File: src/rtl/l1i_miss_handler.sv
// l1i_miss_handler: tracks one pending I-cache miss per thread, merges misses
// to the same line, fetches lines from L2 and fills the L1I tag/data arrays.
// Optional feature macro: L1I_MISS_PERF_EN (drives the perf event outputs).
// NUM_THREADS, L1I_WAYS and L1I_SETS are assumed to be powers of two.

module l1i_miss_entry #(
  parameter int NUM_THREADS = 4
) (
  input  logic                   clk,
  input  logic                   reset,
  input  logic                   alloc,
  input  logic                   merge,
  input  logic                   issue,
  input  logic                   free,
  input  logic [31:0]            miss_addr,
  input  logic [NUM_THREADS-1:0] thread_oh,
  output logic                   valid,
  output logic                   issued,
  output logic [31:0]            addr,
  output logic [NUM_THREADS-1:0] bitmap
);
  // Entry state; free wins because a merge into the retiring entry is woken directly
  always_ff @(posedge clk) begin
    if (reset) begin
      valid  <= 1'b0;
      issued <= 1'b0;
      addr   <= '0;
      bitmap <= '0;
    end else if (free) begin
      valid  <= 1'b0;
      issued <= 1'b0;
      bitmap <= '0;
    end else if (alloc) begin
      valid  <= 1'b1;
      issued <= 1'b0;
      addr   <= miss_addr;
      bitmap <= thread_oh;
    end else begin
      if (merge) bitmap <= bitmap | thread_oh;
      if (issue) issued <= 1'b1;
    end
  end
endmodule

module l1i_miss_handler #(
  parameter  int NUM_THREADS = 4,
  parameter  int L1I_WAYS    = 4,
  parameter  int L1I_SETS    = 64,
  localparam int TW          = $clog2(NUM_THREADS),
  localparam int WW          = $clog2(L1I_WAYS),
  localparam int SW          = $clog2(L1I_SETS),
  localparam int TAGW        = 26 - SW
) (
  input  logic                   clk,
  input  logic                   reset,
  input  logic                   ifd_cache_miss,
  input  logic [31:0]            ifd_cache_miss_addr,
  input  logic [TW-1:0]          ifd_cache_miss_thread_idx,
  output logic                   l2_req_valid,
  output logic [31:0]            l2_req_addr,
  input  logic                   l2_req_ready,
  input  logic                   l2_rsp_valid,
  input  logic [31:0]            l2_rsp_addr,
  input  logic [511:0]           l2_rsp_data,
  output logic                   l2i_idata_update_en,
  output logic [WW-1:0]          l2i_idata_update_way,
  output logic [SW-1:0]          l2i_idata_update_set,
  output logic [511:0]           l2i_idata_update_data,
  output logic [L1I_WAYS-1:0]    l2i_itag_update_en_oh,
  output logic [SW-1:0]          l2i_itag_update_set,
  output logic [TAGW-1:0]        l2i_itag_update_tag,
  output logic [NUM_THREADS-1:0] l2i_icache_wake_bitmap,
  output logic                   perf_icache_fill,
  output logic                   perf_icache_miss_merged
);
  typedef struct packed {
    logic [TW-1:0]  idx;
    logic [25:0]    line;
    logic [511:0]   data;
  } rsp_t;

  logic [NUM_THREADS-1:0]                  ent_valid, ent_issued;
  logic [NUM_THREADS-1:0][31:0]            ent_addr;
  logic [NUM_THREADS-1:0][NUM_THREADS-1:0] ent_bitmap;
  logic [NUM_THREADS-1:0] hit_oh, rsp_oh, pend, alloc_oh, issue_oh, free_oh;
  logic [NUM_THREADS-1:0] thread_oh, late_oh;
  logic                   merge_hit, any_free;
  logic [TW-1:0]          rr_ptr, rr_grant, rr_cand, grant, lock_idx, rsp_idx;
  logic                   rr_found, lock_vld, handshake;
  logic                   rsp_take, rsp_vld_q;
  rsp_t                   rsp_q;
  logic [WW-1:0]          victim [L1I_SETS];
  logic [SW-1:0]          upd_set;
  logic [WW-1:0]          upd_way;

  assign thread_oh = NUM_THREADS'(1) << ifd_cache_miss_thread_idx;

  // Per-entry address compare for miss merge, fill lookup and issue eligibility
  always_comb begin
    hit_oh = '0;
    rsp_oh = '0;
    pend   = '0;
    for (int i = 0; i < NUM_THREADS; i++) begin
      hit_oh[i] = ent_valid[i] && (ent_addr[i] == ifd_cache_miss_addr);
      rsp_oh[i] = ent_valid[i] && ent_issued[i] && (ent_addr[i] == l2_rsp_addr);
      pend[i]   = ent_valid[i] && !ent_issued[i];
    end
  end

  assign merge_hit = ifd_cache_miss && |hit_oh;
  assign any_free  = ~&ent_valid;

  // A miss that does not merge takes the lowest-index free entry
  always_comb begin
    alloc_oh = '0;
    for (int i = NUM_THREADS - 1; i >= 0; i--)
      if (!ent_valid[i]) begin
        alloc_oh    = '0;
        alloc_oh[i] = 1'b1;
      end
    if (!ifd_cache_miss || merge_hit) alloc_oh = '0;
  end

  // Encode the entry matched by the incoming fill
  always_comb begin
    rsp_idx = '0;
    for (int i = 0; i < NUM_THREADS; i++)
      if (rsp_oh[i]) rsp_idx = TW'(i);
  end

  // A response matching no entry (e.g. issued before a reset) is dropped
  assign rsp_take = l2_rsp_valid && |rsp_oh;

  // Round-robin pick among unissued entries starting at the pointer
  always_comb begin
    rr_grant = rr_ptr;
    rr_found = 1'b0;
    rr_cand  = rr_ptr;
    for (int k = 0; k < NUM_THREADS; k++) begin
      rr_cand = rr_ptr + TW'(k);
      if (!rr_found && pend[rr_cand]) begin
        rr_found = 1'b1;
        rr_grant = rr_cand;
      end
    end
  end

  // A stalled request stays locked so its address cannot change under backpressure
  assign grant        = lock_vld ? lock_idx : rr_grant;
  assign l2_req_valid = lock_vld || rr_found;
  assign l2_req_addr  = l2_req_valid ? ent_addr[grant] : '0;
  assign handshake    = l2_req_valid && l2_req_ready;
  assign issue_oh     = handshake ? (NUM_THREADS'(1) << grant) : '0;

  // Issue pointer and stall lock
  always_ff @(posedge clk) begin
    if (reset) begin
      rr_ptr   <= '0;
      lock_vld <= 1'b0;
      lock_idx <= '0;
    end else if (handshake) begin
      rr_ptr   <= grant + TW'(1);
      lock_vld <= 1'b0;
    end else if (l2_req_valid) begin
      lock_vld <= 1'b1;
      lock_idx <= grant;
    end
  end

  // Register the fill; the array update happens the following cycle
  always_ff @(posedge clk) begin
    if (reset) begin
      rsp_vld_q <= 1'b0;
      rsp_q     <= '0;
    end else begin
      rsp_vld_q <= rsp_take;
      if (rsp_take) rsp_q <= '{idx: rsp_idx, line: l2_rsp_addr[31:6], data: l2_rsp_data};
    end
  end

  assign upd_set = rsp_q.line[SW-1:0];
  assign upd_way = victim[upd_set];
  assign free_oh = rsp_vld_q ? (NUM_THREADS'(1) << rsp_q.idx) : '0;
  // A miss to the retiring line in the update cycle is woken instead of stored
  assign late_oh = (ifd_cache_miss && hit_oh[rsp_q.idx]) ? thread_oh : '0;

  assign l2i_idata_update_en    = rsp_vld_q;
  assign l2i_idata_update_way   = rsp_vld_q ? upd_way : '0;
  assign l2i_idata_update_set   = rsp_vld_q ? upd_set : '0;
  assign l2i_idata_update_data  = rsp_vld_q ? rsp_q.data : '0;
  assign l2i_itag_update_en_oh  = rsp_vld_q ? (L1I_WAYS'(1) << upd_way) : '0;
  assign l2i_itag_update_set    = rsp_vld_q ? upd_set : '0;
  assign l2i_itag_update_tag    = rsp_vld_q ? rsp_q.line[25 -: TAGW] : '0;
  assign l2i_icache_wake_bitmap = rsp_vld_q ? (ent_bitmap[rsp_q.idx] | late_oh) : '0;

  // Per-set victim way rotates on every fill to that set
  always_ff @(posedge clk) begin
    if (reset) begin
      for (int s = 0; s < L1I_SETS; s++) victim[s] <= '0;
    end else if (rsp_vld_q) begin
      victim[upd_set] <= upd_way + WW'(1);
    end
  end

  for (genvar i = 0; i < NUM_THREADS; i++) begin : g_ent
    l1i_miss_entry #(.NUM_THREADS(NUM_THREADS)) u_ent (
      .clk       (clk),
      .reset     (reset),
      .alloc     (alloc_oh[i]),
      .merge     (ifd_cache_miss && hit_oh[i]),
      .issue     (issue_oh[i]),
      .free      (free_oh[i]),
      .miss_addr (ifd_cache_miss_addr),
      .thread_oh (thread_oh),
      .valid     (ent_valid[i]),
      .issued    (ent_issued[i]),
      .addr      (ent_addr[i]),
      .bitmap    (ent_bitmap[i])
    );
  end

`ifdef L1I_MISS_PERF_EN
  assign perf_icache_fill        = rsp_vld_q;
  assign perf_icache_miss_merged = merge_hit;
`else
  assign perf_icache_fill        = 1'b0;
  assign perf_icache_miss_merged = 1'b0;
`endif

  // One outstanding miss per thread guarantees a free entry; fills match at most one entry
  a_alloc_free : assert property (@(posedge clk) disable iff (reset)
    (ifd_cache_miss && !merge_hit) |-> any_free);
  a_rsp_unique : assert property (@(posedge clk) disable iff (reset)
    l2_rsp_valid |-> $onehot0(rsp_oh));

endmodule

File: config.mk
export PLATFORM = asap7
export DESIGN_NAME = l1i_miss_handler
export DESIGN_NICKNAME = d
export VERILOG_FILES = /design/src/rtl/l1i_miss_handler.sv
export SDC_FILE = /design/constraint.sdc
export NUM_CORES = 2
export LEC_CHECK = 0
export BUFFER_PORTS_ARGS = -buffer_cell BUFx2_ASAP7_75t_R
export CELL_PAD_IN_SITES_DETAIL_PLACEMENT = 1
export CELL_PAD_IN_SITES_GLOBAL_PLACEMENT = 2
export CORE_MARGIN = 1.2
export CORE_UTILIZATION = 32
export CORNER = BC
export DETAILED_ROUTE_END_ITERATION = 8
export HOLD_SLACK_MARGIN = 10.0
export PLACE_DENSITY_LB_ADDON = 0.15
export SYNTH_ARGS = -nofsm -noshare
export SYNTH_HDL_FRONTEND = slang
export SYNTH_SLANG_ARGS = --single-unit
File: constraint.sdc
# times in ps, capacitances in fF
create_clock -name clk -period 300 [get_ports clk]
set_input_delay 30 -clock clk [delete_from_list [all_inputs] [get_ports clk]]
set_output_delay 30 -clock clk [all_outputs]
set_load 2 [all_outputs]
==> summary.txt <==
Synthesis
  • Yosys Warn Count: 1
  • Ys flop type: DFFHQNx1
  • Largest cells by area after synthesis: DFFHQNx1 39%, OA211x2 13%, NAND2x1 10%
  • Netlist cell types: 39
  • Gate Count Post-Synth: between 4000 and 5000
  • Register area share after synthesis: 0.395
  • Post-synth top area share: 0.395
  • Yosys reg bits: ~830
  • Cell Area, Synth: approximately 600 um^2
  • Synth Area per Inst: roughly 0.13 um^2
  • Synth async-reset ratio: 0
  • Synth area leader: DFFHQNx1

Setup path
  • Max stage delay on crit path: approximately 41 ps
  • Worst path bufs/invs: 5
  • Slowest CP cell: DFFHQNx1
  • Crit. End Element: primary output
  • Critical-path maximum fanout: 5
  • CP Class: register to primary output
  • Critical path, cell by cell: BUFx6f, OR3x1, BUFx3, AO32x1, AO32x2, BUFx6f, BUFx12f, AND2x2, AO21x1, OAI22x1, BUFx3
  • Worst path required time: between 200 and 300 ps
  • Critical Path AT: approximately 350 ps
  • Worst path top cell family by delay: compound AO/OA/AOI/OAI gates
  • Startpoint types: register

Drt
  • DR pass1 iterations: 4
  • Wire per inst: between 3 and 4 um
  • Vias after detailed routing: ~66000
  • Drc violations: 0
  • Final ANT Viol Nets: 0
  • Initial drt markers: ~1100
  • Final WL: roughly 30000 um
  • Vias/cell: 7.49

Layout
  • Multi-input logic area: 353 um^2
  • Leading cell types in the layout, fill and taps excluded: 3392 x BUFx2, 818 x DFFHQNx1, 681 x OA211x2
  • Fill cells: ~13000
  • Final core utilization: 0.515
  • # diodes: 0
  • Final net count: between 8000 and 9000
  • Share of layout cells above drive strength 1: 0.684
  • Most common cell after layout, fill and taps aside: BUFx2
  • Area Overhead vs Synth: 59.3%
  • Register area: approximately 240 um^2
  • Finished Cell Area: 979 um^2

Timing
  • Max-slew headroom: -0.0486
  • Final Hold Fails: 0
  • Min cycle time layout: 383 ps
  • Fin Clk Skew: approximately 11 ps
  • # setup viols final: between 1000 and 1500
  • Setup TNS: -31732 ps
  • RSZ-0062 raised after global routing: yes
  • Achievable Freq: 2.61 GHz
  • Hold slack: 15.0 ps
  • Final worst path period share: 1.28
  • Worst slew pin tran: 336 ps
  • Final Max Slew Viols: 24
  • Fin worst setup slack: -83.2 ps

Floorplan
  • Die Width: 46.2 um
  • Die height: around 46 um
  • DIE AREA: about 0.0021 mm^2
  • Core Area: about 0.0019 mm^2
  • Row cnt: 161
  • Starting Density: 0.323
  • Num ports: roughly 1200

Power and ir drop
  • NetSw: around 0.0025 W
  • Combinational power share: 0.187
  • Seq pwr share: 0.400
  • Leakage: a little over 700 nW
  • VDD IR max: approximately 5400 uV
  • Switching Share: 0.239
  • Pwr per Cell Area: approximately 11000 mW/mm^2
  • Internal power: between 0.008 and 0.009 W
  • Clk pwr share: 0.413

Flow run
  • Max_cap viols: 0

Global routing
  • Total GRT Usage: 0.143
  • Global-route wire length before repair: about 37000 um
  • Largest net degree at the start of global routing: 114
  • Vias in the first global route: ~54000
  • GRT Residual Overflow: 0

Clocking
  • CTS Sinks: between 800 and 900
  • CTS tree: built
  • Clock latency at the later pin of the worst-skew pair: 80 ps
  • Root buf cell: BUFx16f
  • Clock slew at reported path FFs: between 10 and 15 ps
  • H-tree Lvls: 2
  • Total CTS buffers: 50
  • Clock buffer depth: 3

Place
  • Dpl hpwl: 19200 um
  • IO Port Bufs: between 1000 and 1500
  • Place WS: -39.3 ps
  • Final GP Congestion: 0.641
  • Dpl cell area: ~730 um^2

Worst hold path
  • Hold Path Class: input port to register

Outcome
  • Status: finished with violations
  • Failing checks: slew limit, setup timing
## timing repair
action	in CTS	in global routing
gates cloned	43	38
hold endpoints to repair	717	490
hold buffers	1289	972
endpoints found under the setup margin	1155	1208
gates resized for setup	437	364
setup buffers	57	41
pin swaps	74	103
## power by group through the flow
stage | registers [W] | clock network [W] | logic, W
after floorplan | 0.00440 | 0 | 0.000681
final | 0.00426 | 0.00440 | 0.00199
after detailed placement | 0.00440 | 0 | 0.00117
after CTS | 0.00426 | 0.00443 | 0.00164
after global placement | 0.00440 | 0 | 0.00117
after global routing | 0.00425 | 0.00454 | 0.00203
## final timing paths
check | start | endpoint | slack, ps | depth (start not counted)
max | g_ent[0].u_ent.valid | l2_req_addr[1] | -83 | 11
min | l2_rsp_addr[25] | rsp_q[531] | 15 | 4
max reg2reg | g_ent[0].u_ent.addr[0] | rsp_q[315] | -53 | 14
min reg2reg | g_ent[3].u_ent.bitmap[0] | g_ent[3].u_ent.bitmap[0] | 44 | 2
## kinds of logic after synthesis
group	synth area share
other	0.0000711
flip-flops	0.395
XOR/XNOR	0.0344
buffers and inverters	0.0631
AO/OA/AOI/OAI	0.243
AND/OR/NAND/NOR	0.265
## worst register-to-register path, delay by kind of cell, from the launching register on
family                    cells  stage delay (ps)
xor gates and xnor gates      1               26
DFF                           1               40
and+or+nand+nor               6              135
buffers and inverters         6              118
AOI/OAI and AO/OA             1               22
## synthesized netlist by cell type, drive strengths merged, types with 35 or more instances
library cell,count
INV,87
OA211,681
AND3,40
AND4,35
DFFHQN,832
NAND2,722
AO21,190
AO22,45
AND2,188
XNOR2,46
OAI21,113
OA21,138
BUF,457
OAI22,53
NOR2,617
OR3,64
OR4,45
OR2,49
XOR2,86
## sequential cells by signal (all words and copies together), names as in the netlist, named ones only
signal / count
g_ent.u_ent.bitmap: 16
l2i_idata_update_en: 1
lock_vld: 1
lock_idx: 2
rr_ptr: 2
victim: 128
g_ent.u_ent.addr: 128
g_ent.u_ent.issued: 4
g_ent.u_ent.valid: 4
rsp_q: 540
## per-stage QoR
stage,power [W],std cells
finish,0.0106,8770
detailed placement,0.00557,6257
global route,0.0108,8770
CTS,0.0103,7732
floorplan,0.00508,4636
global placement,0.00557,6257
## area by class of cell
type                            instances  area share
Timing Repair inverter                  1    0.000149
Tap cell                              403      0.0120
Multi-Input combinational cell       3258       0.360
Timing Repair Buffer                 4099       0.346
Inverter                               87     0.00405
Tie cell                                2   0.0000893
Clock buffer                           83      0.0280
Sequential cell                       832       0.248
Clock inverter                          5     0.00132
## routing by layer
layer / GRT usage / wire length, um / vias up
M3: 0.280 / 14800 / 4613
M1: - / - / 23400
M2: 0.312 / 10500 / 36600
M5: 0.0474 / 1450 / 8
M7: 0 / 0 / -
M6: 0 / 3 / 2
M4: 0.0601 / 3340 / 1011
Note: power is estimated with default switching activity, not from simulation.
